This run uses the IHP SG13G2 PDK with a modified .lib file. The gates' delay, capacitance and power values were changed, so the results differ from those of the original IHP SG13G2. The other PDK files (.lef, .gds, wire RC) are unchanged.

==> src/rtl/seg7_pkg.sv <==
// Shared glyph constants, FSM state type and the pattern-to-code mapping
// for the 7-segment encoder.
package seg7_pkg;

    // Segment patterns are written abcdefg; bit [0] is segment a.
    localparam logic [0:6] SEG_0     = 7'b1111110;
    localparam logic [0:6] SEG_1     = 7'b0110000;
    localparam logic [0:6] SEG_2     = 7'b1101101;
    localparam logic [0:6] SEG_3     = 7'b1111001;
    localparam logic [0:6] SEG_4     = 7'b0110011;
    localparam logic [0:6] SEG_5     = 7'b1011011;
    localparam logic [0:6] SEG_6     = 7'b1011111;
    localparam logic [0:6] SEG_7     = 7'b1110000;
    localparam logic [0:6] SEG_8     = 7'b1111111;
    localparam logic [0:6] SEG_9     = 7'b1111011;
    localparam logic [0:6] SEG_A     = 7'b1110111;
    localparam logic [0:6] SEG_B     = 7'b0011111;
    localparam logic [0:6] SEG_C     = 7'b1001110;
    localparam logic [0:6] SEG_D     = 7'b0111101;
    localparam logic [0:6] SEG_E     = 7'b1001111;
    localparam logic [0:6] SEG_F     = 7'b1000111;
    localparam logic [0:6] SEG_BLANK = 7'b0000000;

    localparam logic [0:4] COD_BLANK = 5'b11111;
    localparam logic [0:4] COD_ERRO  = 5'b00000;

    typedef enum logic [1:0] {
        ESPERA,
        VALIDO,
        RECUPERA
    } estado_t;

    // Returns {erro, codigo}; unrecognised patterns report erro with code 0.
    function automatic logic [5:0] codifica(input logic [0:6] seg);
        logic [5:0] r;
        case (seg)
            SEG_0:     r = {1'b0, 5'h00};
            SEG_1:     r = {1'b0, 5'h01};
            SEG_2:     r = {1'b0, 5'h02};
            SEG_3:     r = {1'b0, 5'h03};
            SEG_4:     r = {1'b0, 5'h04};
            SEG_5:     r = {1'b0, 5'h05};
            SEG_6:     r = {1'b0, 5'h06};
            SEG_7:     r = {1'b0, 5'h07};
            SEG_8:     r = {1'b0, 5'h08};
            SEG_9:     r = {1'b0, 5'h09};
            SEG_A:     r = {1'b0, 5'h0A};
            SEG_B:     r = {1'b0, 5'h0B};
            SEG_C:     r = {1'b0, 5'h0C};
            SEG_D:     r = {1'b0, 5'h0D};
            SEG_E:     r = {1'b0, 5'h0E};
            SEG_F:     r = {1'b0, 5'h0F};
            SEG_BLANK: r = {1'b0, COD_BLANK};
            default:   r = {1'b1, COD_ERRO};
        endcase
        return r;
    endfunction

endpackage

==> src/rtl/seg7_codificador_if.sv <==
// Result handshake of the encoder: code plus error flag, qualified by valida,
// accepted by pronto.
interface seg7_codificador_if;
    import seg7_pkg::*;

    logic [0:4] codigo;
    logic       erro;
    logic       valida;
    logic       pronto;

    modport master (
        output codigo,
        output erro,
        output valida,
        input  pronto
    );

    modport slave (
        input  codigo,
        input  erro,
        input  valida,
        output pronto
    );
endinterface

==> src/rtl/sincronizador_2ff.sv <==
// Two-flop synchroniser for a bus of independent asynchronous lines.
module sincronizador_2ff #(
    parameter int LARGURA = 7
) (
    input  logic               clk,
    input  logic               rst_n,
    input  logic [LARGURA-1:0] d,
    output logic [LARGURA-1:0] q
);
    logic [LARGURA-1:0] s1_reg;
    logic [LARGURA-1:0] s2_reg;

    always_ff @(posedge clk or negedge rst_n) begin
        if (!rst_n) begin
            s1_reg <= '0;
            s2_reg <= '0;
        end else begin
            s1_reg <= d;
            s2_reg <= s1_reg;
        end
    end

    assign q = s2_reg;
endmodule

==> src/rtl/seg7_codificador.sv <==
// Debounces a 7-segment pattern bus and emits each newly stabilised glyph as
// its 5-bit code over a valid/ready handshake.
module seg7_codificador
    import seg7_pkg::*;
#(
    parameter int ESTAVEL_CICLOS = 4
) (
    input  logic                   clk,
    input  logic                   rst_n,
    input  logic [0:6]             segmentos,
    seg7_codificador_if.master     bus
);
    localparam logic [3:0] ALVO = 4'(ESTAVEL_CICLOS);

    logic [0:6] s2;
    logic [0:6] s2_prev_reg;
    logic [3:0] cnt_reg;
    logic [3:0] cnt_next;
    logic [0:6] ultimo_reg;
    logic       tem_ultimo_reg;
    logic [0:4] codigo_reg;
    logic       erro_reg;
    logic       evento;
    logic       carga;
    logic [5:0] cod_s2;
    estado_t    state_reg;
    estado_t    state_next;

    sincronizador_2ff #(.LARGURA(7)) u_sinc (
        .clk   (clk),
        .rst_n (rst_n),
        .d     (segmentos),
        .q     (s2)
    );

    // cnt_next is the stability count of the current s2 value: zero in the
    // cycle it changes, so a clean change is accepted ESTAVEL_CICLOS cycles later.
    always_comb begin
        cnt_next = cnt_reg;
        if (s2 != s2_prev_reg)
            cnt_next = 4'd0;
        else if (cnt_reg != ALVO)
            cnt_next = cnt_reg + 4'd1;
    end

    assign evento = (cnt_next == ALVO) && (!tem_ultimo_reg || (s2 != ultimo_reg));
    assign cod_s2 = codifica(s2);

    always_ff @(posedge clk or negedge rst_n) begin
        if (!rst_n) begin
            s2_prev_reg <= '0;
            cnt_reg     <= '0;
        end else begin
            s2_prev_reg <= s2;
            cnt_reg     <= cnt_next;
        end
    end

    always_ff @(posedge clk or negedge rst_n) begin
        if (!rst_n)
            state_reg <= ESPERA;
        else
            state_reg <= state_next;
    end

    // A pending event during RECUPERA loads directly, keeping the gap to one cycle.
    always_comb begin
        state_next = state_reg;
        carga      = 1'b0;
        case (state_reg)
            ESPERA: begin
                if (evento) begin
                    carga      = 1'b1;
                    state_next = VALIDO;
                end
            end
            VALIDO: begin
                if (bus.pronto)
                    state_next = RECUPERA;
            end
            RECUPERA: begin
                if (evento) begin
                    carga      = 1'b1;
                    state_next = VALIDO;
                end else begin
                    state_next = ESPERA;
                end
            end
            default: state_next = ESPERA;
        endcase
    end

    always_comb begin
        bus.valida = (state_reg == VALIDO);
        bus.codigo = codigo_reg;
        bus.erro   = erro_reg;
    end

    always_ff @(posedge clk or negedge rst_n) begin
        if (!rst_n) begin
            codigo_reg     <= '0;
            erro_reg       <= 1'b0;
            ultimo_reg     <= '0;
            tem_ultimo_reg <= 1'b0;
        end else if (carga) begin
            erro_reg       <= cod_s2[5];
            codigo_reg     <= cod_s2[4:0];
            ultimo_reg     <= s2;
            tem_ultimo_reg <= 1'b1;
        end
    end
endmodule

==> src/flat_wrapper.sv <==
// flat-port wrapper written by rule: the top's interface ports become plain ports
module seg7_codificador_flat import seg7_pkg::*;
#(
    parameter int ESTAVEL_CICLOS = 4
)
  (clk, rst_n, segmentos, bus_codigo, bus_erro, bus_valida, bus_pronto);
  seg7_codificador_if bus_i ();
  input  logic clk;
  input  logic rst_n;
  input  logic [0:6] segmentos;
  output wire logic [$bits(bus_i.codigo)-1:0] bus_codigo;
  output wire logic [$bits(bus_i.erro)-1:0] bus_erro;
  output wire logic [$bits(bus_i.valida)-1:0] bus_valida;
  input wire logic [$bits(bus_i.pronto)-1:0] bus_pronto;
  assign bus_codigo = bus_i.codigo;
  assign bus_erro = bus_i.erro;
  assign bus_valida = bus_i.valida;
  assign bus_i.pronto = bus_pronto;
  seg7_codificador #(.ESTAVEL_CICLOS(ESTAVEL_CICLOS)) u_core (.clk(clk), .rst_n(rst_n), .segmentos(segmentos), .bus(bus_i));
endmodule
==> config.mk <==
export PLATFORM = ihp-sg13g2
export DESIGN_NAME = seg7_codificador_flat
export DESIGN_NICKNAME = d
export VERILOG_FILES = /design/src/rtl/seg7_pkg.sv /design/src/rtl/seg7_codificador_if.sv /design/src/rtl/sincronizador_2ff.sv /design/src/rtl/seg7_codificador.sv /design/src/flat_wrapper.sv
export SDC_FILE = /design/constraint.sdc
export NUM_CORES = 1
export LEC_CHECK = 0
export BUFFER_PORTS_ARGS = -buffer_cell sg13g2_buf_2
export CORE_AREA = 20 20 113 116
export DETAILED_ROUTE_END_ITERATION = 8
export DIE_AREA = 0 0 133 136
export LIB_FILES = /design/modified/sg13g2_stdcell_typ_1p20V_25C.lib
export MAX_ROUTING_LAYER = Metal4
export SETUP_SLACK_MARGIN = 0.5
export SLEW_MARGIN = 10
export SYNTH_ARGS = -nofsm -noshare
export SYNTH_HDL_FRONTEND = slang
export SYNTH_SLANG_ARGS = --single-unit
==> constraint.sdc <==
create_clock -name clk -period 1.3 [get_ports clk]
set_input_delay 0.13 -clock clk [delete_from_list [all_inputs] [get_ports clk]]
set_output_delay 0.13 -clock clk [all_outputs]
set_load 0.01 [all_outputs]
==> ihp-sg13g2_excerpts/config.mk <==
# Excerpt of ihp-sg13g2/config.mk
# A value set with ?= is a default, which the design's own settings replace.
export DONT_USE_CELLS += \
sg13g2_lgcp_1 \
sg13g2_sighold \
sg13g2_slgcp_1 \
sg13g2_dfrbp_2
export CORE_MARGIN ?= 17.5
export PLACE_DENSITY ?= 0.65
export MIN_ROUTING_LAYER    ?= Metal2
export MAX_ROUTING_LAYER    ?= Metal5
==> ihp-sg13g2_excerpts/tech.lef <==
# Excerpt of ihp-sg13g2/lef/sg13g2_tech.lef
LAYER Metal2
  TYPE ROUTING ;
  DIRECTION VERTICAL ;
  PITCH 0.48 ;
  WIDTH 0.20 ;
END Metal2
LAYER Metal3
  TYPE ROUTING ;
  DIRECTION HORIZONTAL ;
  PITCH 0.42 ;
  WIDTH 0.20 ;
END Metal3
LAYER Metal4
  TYPE ROUTING ;
  DIRECTION VERTICAL ;
  PITCH 0.48 ;
  WIDTH 0.20 ;
END Metal4
LAYER Metal5
  TYPE ROUTING ;
  DIRECTION HORIZONTAL ;
  PITCH 0.42 ;
  WIDTH 0.20 ;
END Metal5
# Excerpt of ihp-sg13g2/lef/sg13g2_stdcell.lef
SITE CoreSite
  CLASS CORE ;
  SIZE 0.48 BY 3.78 ;
END CoreSite
==> ihp-sg13g2_excerpts/setRC.tcl <==
# Excerpt of ihp-sg13g2/setRC.tcl
# kohm/um and pF/um, for estimates until the routed wires are extracted.
set_layer_rc -layer Metal2 -resistance 2.53519E-03 -capacitance 1.69121E-04
set_layer_rc -layer Metal3 -resistance 1.54329E-03 -capacitance 1.82832E-04
set_layer_rc -layer Metal4 -resistance 6.31424E-04 -capacitance 1.66454E-04
set_layer_rc -layer Metal5 -resistance 6.84051E-04 -capacitance 8.57431E-05
set_wire_rc -signal -resistance 2.07259E-03 -capacitance 1.73072E-04
set_wire_rc -clock -resistance 2.48603E-03 -capacitance 1.44812E-04
==> ihp-sg13g2_excerpts/modified/cells.lib <==
/* Modified .lib (not the original IHP SG13G2 values) */
/* An excerpt, not the whole library; the values are the modified ones that the flow read. It holds,
   for a selection of cell families, the type with the most total area after synthesis of the first
   run. It also covers part of the worst setup path after layout of the first run. Delay tables are
   given for some arcs of that path, cut to the rows and columns near its slews and loads. Where
   several tables fit an arc's edges, the slowest sets its delay; tables that set no delay on this
   path are left out. Further tables are examples, with their first few index points only.
   Everything else is left out. */
/* /design/modified/sg13g2_stdcell_typ_1p20V_25C.lib (modified) */
library (sg13g2_stdcell_typ_1p20V_25C) {
  delay_model : table_lookup;
  capacitive_load_unit (1,pf);
  leakage_power_unit : "1pW";
  time_unit : "1ns";
  voltage_unit : "1V";
  nom_voltage : 1.2;
  power_lut_template (POWER_7x7ds1) {
    variable_1 : input_transition_time;
    variable_2 : total_output_net_capacitance;
  }
  lu_table_template (TIMING_DELAY_7x7ds1) {
    variable_1 : input_net_transition;
    variable_2 : total_output_net_capacitance;
  }
  power_lut_template (passive_POWER_7x1ds1) {
    variable_1 : input_transition_time;
  }
  cell (sg13g2_a22oi_1) {
    area : 10.8486;
    cell_leakage_power : 151.363;
    pin (Y) {
      direction : "output";
      function : "!((A1*A2)+(B1*B2))";
      max_capacitance : 0.3;
      timing () {
        related_pin : "A2";
        timing_sense : negative_unate;
        timing_type : combinational;
        when : "(A1 * B1)";
        cell_fall (TIMING_DELAY_7x7ds1) {
          index_1 ("0.0186, 0.0966");
          index_2 ("0.001, 0.0234");
          values ( \
            "0.0338676, 0.100346", \
            "0.0549998, 0.126479" \
          );
        }
      }
    }
    pin (A1) {
      direction : "input";
      capacitance : 0.00279325;
    }
    pin (A2) {
      direction : "input";
      capacitance : 0.00278612;
    }
    pin (B1) {
      direction : "input";
      capacitance : 0.00273408;
    }
    pin (B2) {
      direction : "input";
      capacitance : 0.00271385;
    }
  }
  cell (sg13g2_and2_1) {
    area : 9.072;
    cell_leakage_power : 217.424;
    pin (X) {
      direction : "output";
      function : "(A*B)";
      max_capacitance : 0.3;
      timing () {
        related_pin : "A";
        timing_sense : positive_unate;
        timing_type : combinational;
        cell_rise (TIMING_DELAY_7x7ds1) {
          index_1 ("0.0186, 0.0966");
          index_2 ("0.001, 0.0234, 0.039");
          values ( \
            "0.0464082, 0.0945574, 0.125149", \
            "0.068941, 0.117772, 0.14831" \
          );
        }
      }
    }
    pin (A) {
      direction : "input";
      capacitance : 0.0019832;
    }
    pin (B) {
      direction : "input";
      capacitance : 0.00197817;
    }
  }
  cell (sg13g2_buf_1) {
    area : 7.2576;
    cell_leakage_power : 103.698;
    pin (X) {
      direction : "output";
      function : "A";
      max_capacitance : 0.3;
    }
    pin (A) {
      direction : "input";
      capacitance : 0.00192388;
    }
  }
  cell (sg13g2_buf_2) {
    area : 9.072;
    pin (X) {
      direction : "output";
      function : "A";
      max_capacitance : 0.6;
      timing () {
        related_pin : "A";
        timing_sense : positive_unate;
        timing_type : combinational;
        cell_rise (TIMING_DELAY_7x7ds1) {
          index_1 ("0.0186, 0.0966, 0.174");
          index_2 ("0.001, 0.0468");
          values ( \
            "0.0409299, 0.0921275", \
            "0.0682611, 0.120248", \
            "0.0859451, 0.139013" \
          );
        }
      }
    }
    pin (A) {
      direction : "input";
      capacitance : 0.00222637;
    }
  }
  cell (sg13g2_dfrbpq_1) {
    area : 48.9888;
    cell_leakage_power : 556.462;
    pin (Q) {
      direction : "output";
      function : "IQ";
      max_capacitance : 0.3;
      timing () {
        related_pin : "CLK";
        timing_sense : non_unate;
        timing_type : rising_edge;
        cell_rise (TIMING_DELAY_7x7ds1) {
          index_1 ("0.0186, 0.0966, 0.174");
          index_2 ("0.001, 0.0234, 0.039");
          values ( \
            "0.159438, 0.225987, 0.270169", \
            "0.197761, 0.264896, 0.309197", \
            "0.223943, 0.290955, 0.335244" \
          );
        }
      }
    }
    pin (CLK) {
      direction : "input";
      capacitance : 0.00299125;
      internal_power () {
        rise_power (passive_POWER_7x1ds1) {
          index_1 ("0.0186, 0.0966");
          values ( \
            "0.0107154, 0.0103407" \
          );
        }
      }
    }
    pin (D) {
      direction : "input";
      capacitance : 0.00153319;
    }
    pin (RESET_B) {
      direction : "input";
      capacitance : 0.00549359;
    }
    ff (IQ,IQN) {
      clear : "RESET_B'";
      clocked_on : "CLK";
      next_state : "D";
    }
  }
  cell (sg13g2_inv_1) {
    area : 5.4432;
    cell_leakage_power : 127.266;
    pin (Y) {
      direction : "output";
      function : "!(A)";
      max_capacitance : 0.3;
      timing () {
        related_pin : "A";
        timing_sense : negative_unate;
        timing_type : combinational;
        cell_rise (TIMING_DELAY_7x7ds1) {
          index_1 ("0.0186, 0.0966");
          index_2 ("0.001, 0.0234, 0.039");
          values ( \
            "0.0176856, 0.0730113, 0.110198", \
            "0.0342567, 0.109546, 0.148214" \
          );
        }
      }
    }
    pin (A) {
      direction : "input";
      capacitance : 0.00255203;
    }
  }
  cell (sg13g2_mux2_1) {
    area : 18.144;
    cell_leakage_power : 470.507;
    pin (X) {
      direction : "output";
      function : "(!S*A0)+(S*A1)";
      max_capacitance : 0.3;
      timing () {
        related_pin : "A1";
        timing_sense : positive_unate;
        timing_type : combinational;
        cell_rise (TIMING_DELAY_7x7ds1) {
          index_1 ("0.0186, 0.0966");
          index_2 ("0.001, 0.0234");
          values ( \
            "0.0458659, 0.0912528", \
            "0.0662656, 0.112667" \
          );
        }
      }
      internal_power () {
        related_pin : "S";
        rise_power (POWER_7x7ds1) {
          index_1 ("0.0186, 0.0966, 0.174");
          index_2 ("0.001, 0.0234");
          values ( \
            "0.00571837, 0.00595814", \
            "0.00566082, 0.00588844", \
            "0.00564116, 0.00582418" \
          );
        }
      }
    }
    pin (A0) {
      direction : "input";
      capacitance : 0.00244688;
    }
    pin (A1) {
      direction : "input";
      capacitance : 0.00253846;
    }
    pin (S) {
      direction : "input";
      capacitance : 0.00444427;
    }
  }
  cell (sg13g2_nand2_1) {
    area : 7.2576;
    cell_leakage_power : 106.432;
    pin (Y) {
      direction : "output";
      function : "!(A*B)";
      max_capacitance : 0.3;
      timing () {
        related_pin : "A";
        timing_sense : negative_unate;
        timing_type : combinational;
        cell_rise (TIMING_DELAY_7x7ds1) {
          index_1 ("0.0186, 0.0966, 0.174");
          index_2 ("0.001, 0.0234, 0.039");
          values ( \
            "0.0240811, 0.0920719, 0.137902", \
            "0.0463279, 0.137284, 0.184748", \
            "0.0574301, 0.173106, 0.22624" \
          );
        }
      }
    }
    pin (A) {
      direction : "input";
      capacitance : 0.00285707;
    }
    pin (B) {
      direction : "input";
      capacitance : 0.00294834;
    }
  }
  cell (sg13g2_nor2_1) {
    area : 7.2576;
    cell_leakage_power : 129.361;
    pin (Y) {
      direction : "output";
      function : "!(A+B)";
      max_capacitance : 0.3;
    }
    pin (A) {
      direction : "input";
      capacitance : 0.00316231;
    }
    pin (B) {
      direction : "input";
      capacitance : 0.00303582;
    }
  }
  cell (sg13g2_nor2b_1) {
    area : 9.072;
    pin (Y) {
      direction : "output";
      function : "!(A+!B_N)";
      max_capacitance : 0.3;
      timing () {
        related_pin : "B_N";
        timing_sense : positive_unate;
        timing_type : combinational;
        cell_rise (TIMING_DELAY_7x7ds1) {
          index_1 ("0.0186, 0.0966");
          index_2 ("0.001, 0.0234");
          values ( \
            "0.0632637, 0.178815", \
            "0.0927775, 0.208547" \
          );
        }
      }
    }
    pin (A) {
      direction : "input";
      capacitance : 0.00304042;
    }
    pin (B_N) {
      direction : "input";
      capacitance : 0.00235657;
    }
  }
  cell (sg13g2_o21ai_1) {
    area : 9.072;
    cell_leakage_power : 143.103;
    pin (Y) {
      direction : "output";
      function : "!((A1+A2)*B1)";
      max_capacitance : 0.3;
      timing () {
        related_pin : "A1";
        timing_sense : negative_unate;
        timing_type : combinational;
        cell_rise (TIMING_DELAY_7x7ds1) {
          index_1 ("0.0186, 0.0966");
          index_2 ("0.001, 0.0234");
          values ( \
            "0.0561469, 0.187847", \
            "0.0800926, 0.215067" \
          );
        }
      }
    }
    pin (A1) {
      direction : "input";
      capacitance : 0.00340527;
    }
    pin (A2) {
      direction : "input";
      capacitance : 0.00337401;
    }
    pin (B1) {
      direction : "input";
      capacitance : 0.00324173;
    }
  }
  cell (sg13g2_or3_1) {
    area : 12.7008;
    pin (X) {
      direction : "output";
      function : "(A+B+C)";
      max_capacitance : 0.3;
      timing () {
        related_pin : "A";
        timing_sense : positive_unate;
        timing_type : combinational;
        cell_rise (TIMING_DELAY_7x7ds1) {
          index_1 ("0.0186, 0.0966, 0.174, 0.3294");
          index_2 ("0.001, 0.0234");
          values ( \
            "0.0613286, 0.125587", \
            "0.10017, 0.164803", \
            "0.126577, 0.192248", \
            "0.165344, 0.233458" \
          );
        }
      }
    }
    pin (A) {
      direction : "input";
      capacitance : 0.00295742;
    }
    pin (B) {
      direction : "input";
      capacitance : 0.0028815;
    }
    pin (C) {
      direction : "input";
      capacitance : 0.00273951;
    }
  }
  cell (sg13g2_or4_1) {
    area : 14.5152;
    cell_leakage_power : 145.208;
    pin (X) {
      direction : "output";
      function : "(A+B+C+D)";
      max_capacitance : 0.3;
    }
    pin (A) {
      direction : "input";
      capacitance : 0.00295015;
    }
    pin (B) {
      direction : "input";
      capacitance : 0.00284675;
    }
    pin (C) {
      direction : "input";
      capacitance : 0.0028094;
    }
    pin (D) {
      direction : "input";
      capacitance : 0.00271581;
    }
  }
  cell (sg13g2_xnor2_1) {
    area : 14.5152;
    cell_leakage_power : 352.528;
    pin (Y) {
      direction : "output";
      function : "!(A^B)";
      max_capacitance : 0.3;
      timing () {
        related_pin : "A";
        timing_sense : non_unate;
        timing_type : combinational;
        cell_rise (TIMING_DELAY_7x7ds1) {
          index_1 ("0.0186, 0.0966, 0.174");
          index_2 ("0.001, 0.0234");
          values ( \
            "0.0592917, 0.203192", \
            "0.0893122, 0.238255", \
            "0.107961, 0.26854" \
          );
        }
      }
      internal_power () {
        related_pin : "B";
        rise_power (POWER_7x7ds1) {
          index_1 ("0.0186, 0.0966");
          index_2 ("0.001, 0.0234");
          values ( \
            "0.00644327, 0.0064165", \
            "0.00617015, 0.00629785" \
          );
        }
      }
    }
    pin (A) {
      direction : "input";
      capacitance : 0.0053407;
    }
    pin (B) {
      direction : "input";
      capacitance : 0.00483389;
    }
  }
}
The following results are with the modified .lib, not the original.
## Use of the excerpt's cells after synthesis of the first run

Cells by type:

| cell | number | area (um2) |
|---|---|---|
| dfrbpq_1 | 41 | 2008.5 |
| mux2_1 | 13 | 235.9 |
| xnor2_1 | 12 | 174.2 |
| nor2_1 | 12 | 87.1 |
| a22oi_1 | 5 | 54.2 |
| buf_1 | 7 | 50.8 |
| and2_1 | 5 | 45.4 |
| nor2b_1 | 5 | 45.4 |
| nand2_1 | 6 | 43.5 |
| o21ai_1 | 4 | 36.3 |
| inv_1 | 6 | 32.7 |
| or4_1 | 2 | 29.0 |
| or3_1 | 1 | 12.7 |
| other types (15) | 43 | 526.2 |
| total | 162 | 3381.9 |

## Worst setup path after layout of the first run, arc by arc

Loads are pin plus wire capacitance. Wire resistance can move a delay away from a plain table lookup.

- Path kind: reg2reg
- Launch clock arrival: 0.1557 ns

Arcs:

| cell | pins | transitions | input wire delay (ns) | slew at the input (ns) | load (pF) | arc delay (ns) |
|---|---|---|---|---|---|---|
| dfrbpq_1 | CLK -> Q | rise -> rise | 0.0000 | 0.0312 | 0.0098 | 0.1917 |
| buf_2 | A -> X | rise -> rise | 0.0000 | 0.0502 | 0.0343 | 0.0892 |
| buf_2 | A -> X | rise -> rise | 0.0003 | 0.0579 | 0.0417 | 0.0998 |
| nor2b_1 | B_N -> Y | rise -> rise | 0.0002 | 0.0687 | 0.0038 | 0.0965 |
| a22oi_1 | A2 -> Y | rise -> fall | 0.0000 | 0.0473 | 0.0088 | 0.0654 |
| nor3_2 | C -> Y | fall -> rise | 0.0001 | 0.0606 | 0.0215 | 0.1345 |
| or3_1 | A -> X | rise -> rise | 0.0002 | 0.1467 | 0.0035 | 0.1244 |
| a21o_1 | B1 -> X | rise -> rise | 0.0000 | 0.0284 | 0.0041 | 0.0464 |
| mux2_1 | A1 -> X | rise -> rise | 0.0000 | 0.0226 | 0.0020 | 0.0490 |

- Arrival time: 1.0536 ns
- Data required time: 1.3418 ns
- Setup slack: 0.2882 ns

The following results are with the modified .lib, not the original.
==> results of run 1 <==
## cell families (layout without fill, tap and decap cells)
logic type,after synthesis,in the layout
compound gates,14,14
xor+xnor,20,20
buf+inv,16,65
flops,41,41
mux,13,13
simple gates,58,58
## power groups by stage
stage	Combinational (mW)	Sequential [mW]	Clock, mW
detailed placement	0.103	1.69	0
CTS	0.109	1.68	0.706
floorplan	0.0613	1.69	0
global route	0.126	1.68	0.761
global placement	0.0997	1.69	0
finish	0.114	1.68	0.687
## routing by layer
| metal | wire, microns | global-route usage | vias up | share of wire |
|---|---|---|---|---|
| Metal2 | 2710 | 0.113 | 578 | 0.53 |
| Metal1 | - | - | 680 | - |
| Metal3 | 2180 | 0.0650 | 44 | 0.43 |
| Metal4 | 216 | 0.00594 | 0 | 0.042 |
| Metal5 | 0 | - | - | 0 |
## metrics by stage
step	setup slack, ns	total power, mW	instance area (sq um)	hold WS (ns)	utilization
after CTS	0.294	2.49	3890	0.0338	0.463
after global placement	0.195	1.79	3580	0.188	0.426
after global routing	0.217	2.56	3920	0.0194	0.467
final	0.288	2.48	3920	0.0431	0.467
after floorplan	0.123	1.75	3390	0.163	-
after detailed placement	0.158	1.79	3580	0.188	0.426
## worst min-delay path by stage
stage,slack [ns],from,endpoint,cells after the start
finish,0.04,segmentos[6],u_core.u_sinc.s1_reg[0]$_DFF_PN0_,1
global route,0.02,segmentos[6],u_core.u_sinc.s1_reg[0]$_DFF_PN0_,1
detailed placement,0.19,u_core.u_sinc.s1_reg[3]$_DFF_PN0_,u_core.u_sinc.q[3]$_DFF_PN0_,0
floorplan,0.16,segmentos[6],u_core.u_sinc.s1_reg[0]$_DFF_PN0_,0
global placement,0.19,u_core.u_sinc.s1_reg[1]$_DFF_PN0_,u_core.u_sinc.q[1]$_DFF_PN0_,0
CTS,0.03,segmentos[6],u_core.u_sinc.s1_reg[0]$_DFF_PN0_,1
## layout make-up
cell class                      count  area, sq um  area share
Clock buffer                       16          232      0.0592
Timing Repair Buffer               43          377      0.0962
Inverter                            6         32.7     0.00832
Sequential cell                    41         2010       0.513
Multi-Input combinational cell    105         1270       0.323
## placed cells by master (no fill, tap or decap), drive strengths merged
master / synthesis / final
o21ai: 4 / 4
xor2: 8 / 8
mux2: 13 / 13
nand4: 4 / 4
or2: 3 / 3
and4: 2 / 2
a21oi: 2 / 2
dfrbpq: 41 / 41
inv: 6 / 6
nand2: 6 / 6
nor4: 5 / 5
nor3: 10 / 10
or4: 2 / 2
buf: 10 / 59
xnor2: 12 / 12
nor2b: 5 / 5
nor2: 12 / 12
nand2b: 1 / 1
a22oi: 5 / 5
a221oi: 1 / 1
or3: 1 / 1
and2: 5 / 5
a21o: 2 / 2
nand3: 2 / 2
## timing repair
action	4_1_cts	5_1_grt
endpoints found under the setup margin	19	19
pin swaps	0	1
gates resized for setup	18	4
setup buffers	4	1
## worst max-delay path, delay by kind of cell, from the launching register on
| family | cells | cell delay [ns] |
|---|---|---|
| mux | 1 | 0.05 |
| flops | 1 | 0.19 |
| compound gates | 2 | 0.12 |
| buf+inv | 2 | 0.19 |
| simple gates | 3 | 0.35 |
==> results.md, run 1 <==
- Status: finished, final reports clean
- Fin crit share: 0.778
- TritonCTS clock tree: done
- I/O Buffers: 16
- Drt wl/cell: 24.2 microns
- Count of warnings emitted by yosys: 1
- TritonCTS sink count: 41
- Count of state elements after synthesis: 41
- Slew Limit Fails: 0
- Floorplan die area: 0.0181 sq mm
- Half-perimeter wire length after placement: 3760 microns
- Number of fill cells: 483
- Weighted congestion at the end of routability-driven global placement: 0.593
- Violation count after the first detailed-route iteration: 53
- Placed Cells: 190
- Startpoint type of the worst setup path: flip-flop
- Largest family of logic cells by synthesized area: simple AND/OR/NAND/NOR gates
- Sequential share of power: 0.677
- Die X-Extent: 133 microns
- Commonest cells in the netlist: dfrbpq_1 (41), mux2_1 (13), nor2_1 (12), xnor2_1 (12), nor3_1 (9)
- Maximum count of clock buffers along a single path: 2
- Post-Syn Nets: 172
- Post-Synthesis Cells: 162
- Power share of the clock group: 0.277
- Power Density: 631 mW/mm^2
- Antenna violations before repair: 0
- CP max stage cell: dfrbpq_1
- DRC violations left: 0
- GR Util All Layers: 0.0617
- Vias/cell: 6.17
- Data required time at the worst endpoint: 1.34 ns
- Biggest area contributors in the synthesized netlist: dfrbpq_1 (59%), mux2_1 (7.0%), xnor2_1 (5.2%)
- Number of max-fanout violations in the final report: 0
- Highest fanout seen on the critical path: 8
- Final hold viol count: 0
- Vias: 1302
- Worst reg2reg path startpoint: u_core.u_sinc.q[3]$_DFF_PN0_
- End point of the critical path: u_core.bus.codigo[4]$_DFFE_PN0P_
- Critical R2R Capture: u_core.bus.codigo[4]$_DFFE_PN0P_
- Final global-route overflow total: 0
- Min Tclk post-route: 1.01 ns
- Number of antenna diodes: 0
- Worst stage delay on the critical path: 0.19 ns
- Clk slew on worst S/H paths: 0.03 ns
- Basic-gate share of the synthesized area counting and, or, nand and nor cells: 0.164
- Data arrival time at the worst-slack endpoint: 1.05 ns
- Part of the Yosys area used for sequential elements: 0.594
- Wire length reported by the detailed router: 5110 microns
- Unrepaired setup endpoints after global routing: true
- Number of unique standard cell types used by synthesis: 28
- Fraction of layout cells with a size suffix above 1: 0.265
- Count of hold-fix buffers inserted at cts: 0
- First-pass GRT wire length: 8530 microns
- Worst Setup Path Type: reg -> reg
- Core Region: 0.00840 sq mm
- Tightest slew margin relative to the limit: 0.923
- Pin count of the biggest net entering global routing: 9
- Y dimension of the die: 136 microns
- Area share of the largest cell type after synthesis: 0.594
- Pre-Repair DR Iteration Count: 4
- Category of the worst setup path capture point: flip-flop
- Setup TNS after final layout: 0 ns
- Psw: 0.367 mW
- Leading cell type by number of instances after synthesis: dfrbpq_1
- Final net count: 216
- Achievable clock frequency: 988 MHz
- Min-delay worst type: in -> reg
- Gate power share: 0.046
- Setup Viol. Count Final: 0
- Cell Int Power: 2.11 mW
- Maximum capacitance violations: 0
- XOR/XNOR Fraction of Synth Area: 0.0858
- Sw frac: 0.148
- Measured slew at the worst slew-check pin: 0.193 ns
- Series of cell instances along the critical path: buf_2, buf_2, nor2b_1, a22oi_1, nor3_2, or3_1, a21o_1, mux2_1
- Area of the mapped netlist: 0.00338 sq mm
- Length in cells of the worst reg-to-reg path: 8
- Clock root buffer: buf_4
- Site row count: 24
- Biggest area consumer among synthesized cells: dfrbpq_1
- Post-synthesis mux area share: 0.0697
- Dominant synthesized flop cell: dfrbpq_1
- Cell seen most often among critical-path stages: buf_2
- Source of the critical timing path: u_core.u_sinc.q[3]$_DFF_PN0_
- Synth-to-layout area growth: 16.0%
- Register-to-Register Setup Slack: 0.29 ns
- IR Drop Worst-Case VDD: 8.01 mV
- Vias in the first global route: 1375
- Remaining number of nets flagged by the antenna check after routing: 0
- Number of CTS-inserted buffers: 9
- Starting density of the core: 0.402
- Leakage Power: 380 nW
- Clock Latency Late Sink: 0.16 ns
- Count of placed standard cells in the final layout, fillers left out: 211
- Worst clock skew on the final layout: 0.00283 ns
- # Taps: 0
- H-Tree Level Count: 3
- Average cell area after synthesis: 20.9 sq um
- Number of placed I/O pins: 17
- Fraction of the mapped netlist area in compound gates: 0.0439
Note: power is estimated with default switching activity, not from simulation.
==> inputs of run 2 (changes only) <==
- clock period: 1.3 -> 0.9 ns (I/O delays scaled with it)
The following results are with the modified .lib, not the original.
==> results.md, run 2 (synthesis results as in run 1) <==
- Fraction of layout cells with a size suffix above 1: 0.261
- Y dimension of the die: 136 microns
- Die X-Extent: 133 microns
- Area taken by multi-input logic gates: 0.00126 sq mm
- Design area: 0.00437 sq mm
- Series of cell instances along the critical path: xor2_1, nor4_2, nand4_1, buf_2, nor3_2, buf_4, mux2_1
- Worst Setup Path Type: reg -> reg
- CP max stage cell: dfrbpq_1
- Vias in the first global route: 1522
- Drt wl/cell: 21.5 microns
- Highest fanout seen on the critical path: 7
- Maximum count of clock buffers along a single path: 2
- Tightest slew margin relative to the limit: 0.933
- Clock root buffer: buf_4
- Leading cell type in the layout, fill and taps excluded: buf_1
- I/O Buffers: 16
- First-pass GRT wire length: 8870 microns
- Min Tclk post-route: 1.04 ns
- Final hold viol count: 0
- Measured slew at the worst slew-check pin: 0.168 ns
- Critical R2R Capture: u_core.bus.codigo[2]$_DFFE_PN0P_
- Family with the most delay on the worst path: simple AND/OR/NAND/NOR gates
- Worst Path Buf+Inv: 2
- Min-delay worst type: in -> reg
- Data arrival time at the worst-slack endpoint: 1.08 ns
- IR Drop Worst-Case VDD: 5.14 mV
- Leakage Power: 346 nW
- Pin count of the biggest net entering global routing: 9
- Number of fill cells: 469
- Core Region: 0.00840 sq mm
- Data required time at the worst endpoint: 0.94 ns
- Achievable clock frequency: 963 MHz
- Maximum capacitance violations: 0
- Violation count after the first detailed-route iteration: 98
- Post-route worst setup slack: -0.138 ns
- Instance area after placement: 0.00382 sq mm
- Sink of the worst hold path: u_core.state_reg[1]$_DFFE_PN0P_
- Wire length reported by the detailed router: 5430 microns
- Length in cells of the worst reg-to-reg path: 7
- Category of the worst setup path capture point: flip-flop
- TritonCTS clock tree: done
- Synth-to-layout area growth: 29.2%
- Number of antenna diodes: 0
- Final net count: 258
- Vias/cell: 5.63
- Number of CTS-inserted buffers: 9
- DRC violations left: 0
- # Taps: 0
- Status: finished with violations
- Final Power: 3.63 mW
- Top library cells by usage in the layout, fill and taps aside: buf_1 (44), dfrbpq_1 (34), buf_2 (28)
- Final global-route overflow total: 0
- Vias: 1425
- Violated checks: setup timing
- Number of placed I/O pins: 17
- Fin crit share: 1.15
- Weighted congestion at the end of routability-driven global placement: 0.610
- Setup Viol. Count Final: 16
- Clock Latency Late Sink: 0.16 ns
- Worst hold path depth: 3
- Half-perimeter wire length after placement: 3960 microns
- Start point of the worst min-delay path: bus_pronto
- Slew Limit Fails: 0
- GR Util All Layers: 0.0646
- Worst clock skew on the final layout: 0.00486 ns
- Startpoint type of the worst setup path: flip-flop
- Worst reg2reg path startpoint: u_core.s2_prev_reg[6]$_DFF_PN0_
- TritonCTS sink count: 41
- Pre-Repair DR Iteration Count: 4
- Starting density of the core: 0.402
- Number of max-fanout violations in the final report: 0
- Sequential cell area: 0.00202 sq mm
- Unrepaired setup endpoints after global routing: true
- Site row count: 24
- Floorplan die area: 0.0181 sq mm
- Register-to-Register Setup Slack: -0.14 ns
- Antenna violations before repair: 0
- Worst stage delay on the critical path: 0.18 ns
- Clk slew on worst S/H paths: 0.03 ns
- H-Tree Level Count: 3
- Power Density: 832 mW/mm^2
- Remaining number of nets flagged by the antenna check after routing: 0
## run 2: changes by cell type in the layout (fill, tap and decap cells not counted), moves of 3 or more
cell / delta
dfrbpq_1: -4
nor2_1: -3
buf_1: +31
dfrbpq_2: +4
nor2_2: +3
buf_8: +5
dlygate4sd3_1: +7
## run 2: area by class of cell
| type | instances | area share |
|---|---|---|
| sequential | 41 | 0.463 |
| multi-input combinational | 105 | 0.289 |
| timing repair buffer | 85 | 0.188 |
| clock buffer | 16 | 0.0532 |
| inverter | 6 | 0.00789 |
## run 2: how the worst max path moves through the flow
stage               cells past startpoint  slack (ns)                          endpoint                             from
CTS                                     7       -0.15  u_core.bus.codigo[2]$_DFFE_PN0P_  u_core.s2_prev_reg[6]$_DFF_PN0_
floorplan                               7       -0.28  u_core.ultimo_reg[2]$_DFFE_PN0P_     u_core.u_sinc.q[3]$_DFF_PN0_
global route                            7       -0.22  u_core.bus.codigo[2]$_DFFE_PN0P_  u_core.s2_prev_reg[6]$_DFF_PN0_
detailed placement                      8       -0.17       u_core.bus.erro$_DFFE_PN0P_     u_core.u_sinc.q[3]$_DFF_PN0_
finish                                  7       -0.14  u_core.bus.codigo[2]$_DFFE_PN0P_  u_core.s2_prev_reg[6]$_DFF_PN0_
global placement                        7       -0.15  u_core.bus.codigo[2]$_DFFE_PN0P_  u_core.s2_prev_reg[6]$_DFF_PN0_
## run 2: routing by layer
layer	GRT usage	vias up	wire, microns
Metal1	-	772	-
Metal2	0.121	629	3100
Metal3	0.0709	24	2250
Metal4	0	0	83
Metal5	-	-	0
## run 2: worst register-to-register path: cells and delay by family, from the launching register on
kind                   cells  stage delay, ns
buffers and inverters      2            0.19
multiplexers               1            0.09
AND/OR/NAND/NOR            3            0.34
XOR/XNOR                   1            0.12
flip-flops                 1            0.18
## run 2: through the flow
step	std cells	TNS [ns]	util	hold WS, ns	setup WS (ns)
after CTS	250	-2.01	0.506	0.0735	-0.149
after detailed placement	221	-2.05	0.454	0.166	-0.168
after global routing	253	-3.27	0.520	0.0707	-0.220
after floorplan	162	-3.74	-	0.123	-0.277
after global placement	221	-1.90	0.454	0.167	-0.146
final	253	-1.86	0.520	0.0842	-0.138
## run 2: power by group
group	internal (mW)	total (mW)	switching (mW)
Combinational	0.0991	0.206	0.107
Clock	0.576	1.00	0.425
Sequential	2.41	2.43	0.0148
Total	3.09	3.63	0.547
## run 2: what timing repair did
item	CTS	global route
hold endpoints to repair	7	0
endpoints found under the setup margin	33	33
setup buffers	6	3
hold buffers	7	0
gates resized for setup	17	13
pin swaps	1	1
==> inputs of run 3 (changes only) <==
==> constraint.sdc (replaced) <==
create_clock -name clk -period 0.9 [get_ports clk]
set_input_delay 0.18 -clock clk [delete_from_list [all_inputs] [get_ports clk]]
set_output_delay 0.18 -clock clk [all_outputs]
set_load 0.01 [all_outputs]
The following results are with the modified .lib, not the original.
==> results.md, run 3 (synthesis results as in run 1) <==
- Min-delay worst type: in -> reg
- Unrepaired setup endpoints after global routing: true
- Worst Path Buf+Inv: 2
- Vias: 1428
- Clock root buffer: buf_4
- Clk slew on worst S/H paths: 0.03 ns
- Power Density: 851 mW/mm^2
- Count of hold-fix buffers inserted at cts: 0
- Final hold viol count: 0
- Data required time at the worst endpoint: 0.94 ns
- Violation count after the first detailed-route iteration: 85
- Measured slew at the worst slew-check pin: 0.163 ns
- Y dimension of the die: 136 microns
- TritonCTS clock tree: done
- Clock Latency Late Sink: 0.16 ns
- CP max stage cell: dfrbpq_2
- Fraction of layout cells with a size suffix above 1: 0.276
- H-Tree Level Count: 3
- Min Tclk post-route: 1.01 ns
- Highest fanout seen on the critical path: 7
- Tightest slew margin relative to the limit: 0.935
- Status: finished with violations
- IR Drop Worst-Case VDD: 6.80 mV
- Number of max-fanout violations in the final report: 0
- Floorplan die area: 0.0181 sq mm
- Number of placed I/O pins: 17
- Achievable clock frequency: 988 MHz
- Category of the worst setup path capture point: flip-flop
- DRC violations left: 0
- Slew Limit Fails: 0
- Maximum count of clock buffers along a single path: 2
- GR Util All Layers: 0.0669
- Final net count: 251
- Synth-to-layout area growth: 25.6%
- Violated checks: setup timing
- Number of antenna diodes: 0
- Pin count of the biggest net entering global routing: 9
- Series of cell instances along the critical path: xor2_1, nor4_2, nand4_1, buf_1, nor3_2, buf_4, mux2_1
- # Taps: 0
- Number of CTS-inserted buffers: 9
- Startpoint type of the worst setup path: flip-flop
- Count of placed standard cells in the final layout, fillers left out: 246
- Antenna violations before repair: 0
- Pre-Repair DR Iteration Count: 4
- Worst slack, placed: -0.174 ns
- Post-route worst setup slack: -0.112 ns
- Worst clock skew on the final layout: 0.00331 ns
- Remaining number of nets flagged by the antenna check after routing: 0
- Setup TNS after final layout: -1.50 ns
- Wire length reported by the detailed router: 5610 microns
- Top library cells by usage in the layout, fill and taps aside: buf_1 (43), dfrbpq_1 (30), buf_2 (28)
- Instance area after placement: 0.00381 sq mm
- Worst stage delay on the critical path: 0.19 ns
- Worst Setup Path Type: reg -> reg
- Weighted congestion at the end of routability-driven global placement: 0.607
- Site row count: 24
- Leakage Power: 356 nW
- Maximum capacitance violations: 0
- First-pass GRT wire length: 9120 microns
- I/O Buffers: 16
- Die X-Extent: 133 microns
- Leading cell type in the layout, fill and taps excluded: buf_1
- Placed Cells: 220
- Vias/cell: 5.80
- Setup Viol. Count Final: 15
- Family with the most delay on the worst path: simple AND/OR/NAND/NOR gates
- Core Region: 0.00840 sq mm
- Design area: 0.00425 sq mm
- Drt wl/cell: 22.8 microns
- Data arrival time at the worst-slack endpoint: 1.05 ns
- TritonCTS sink count: 41
- Final global-route overflow total: 0
- Starting density of the core: 0.402
- Fin crit share: 1.12
- Vias in the first global route: 1463
- Half-perimeter wire length after placement: 4270 microns
- Final Power: 3.62 mW
[run 3: report_power, final]
group,internal [mW],switching [mW]
registers,2.41,0.0127
logic,0.0831,0.107
clock network,0.576,0.422
total,3.07,0.543
[run 3: path summary, 6_finish.rpt]
kind                       slack, ns                              start                                end  cells past startpoint
setup / recovery               -0.11       u_core.u_sinc.q[3]$_DFF_PN0_   u_core.bus.codigo[1]$_DFFE_PN0P_                      7
hold / removal                  0.09                       segmentos[1]  u_core.u_sinc.s1_reg[5]$_DFF_PN0_                      1
setup reg to reg               -0.11       u_core.u_sinc.q[3]$_DFF_PN0_   u_core.bus.codigo[1]$_DFFE_PN0P_                      7
max in group asynchronous       0.52                              rst_n   u_core.ultimo_reg[1]$_DFFE_PN0P_                      3
hold reg to reg                 0.20  u_core.u_sinc.s1_reg[4]$_DFF_PN0_       u_core.u_sinc.q[4]$_DFF_PN0_                      0
min in group asynchronous       0.23                              rst_n        u_core.cnt_reg[0]$_DFF_PN0_                      1
[run 3: layer usage]
layer	global-route usage	up-vias	wire, microns
Metal3	0.0662	46	2290
Metal5	-	-	0
Metal2	0.131	630	3070
Metal1	-	752	-
Metal4	0.00324	0	248
[run 3: area by class of cell]
class / instances / area, sq um
multi-input combinational: 105 / 1250
clock buffer: 16 / 232
inverter: 6 / 38.1
sequential: 41 / 2030
fill: 475 / 4150
timing repair buffer: 78 / 704
[run 3: worst register-to-register path: cells and delay by family, from the launching register on]
| kind | cells | stage delay [ns] |
|---|---|---|
| flops | 1 | 0.19 |
| buf+inv | 2 | 0.19 |
| xor+xnor | 1 | 0.13 |
| simple gates | 3 | 0.30 |
| mux | 1 | 0.10 |
[run 3: stage by stage]
step	hold slack, ns	util
floorplan	0.188	-
global placement	0.189	0.454
detailed placement	0.188	0.454
CTS	0.0828	0.494
global route	0.0721	0.506
finish	0.0926	0.506
[run 3: timing repair]
item | 4_1_cts | 5_1_grt
setup buffers | 6 | 4
gates resized for setup | 19 | 13
endpoints found under the setup margin | 52 | 32
pin swaps | 2 | 0
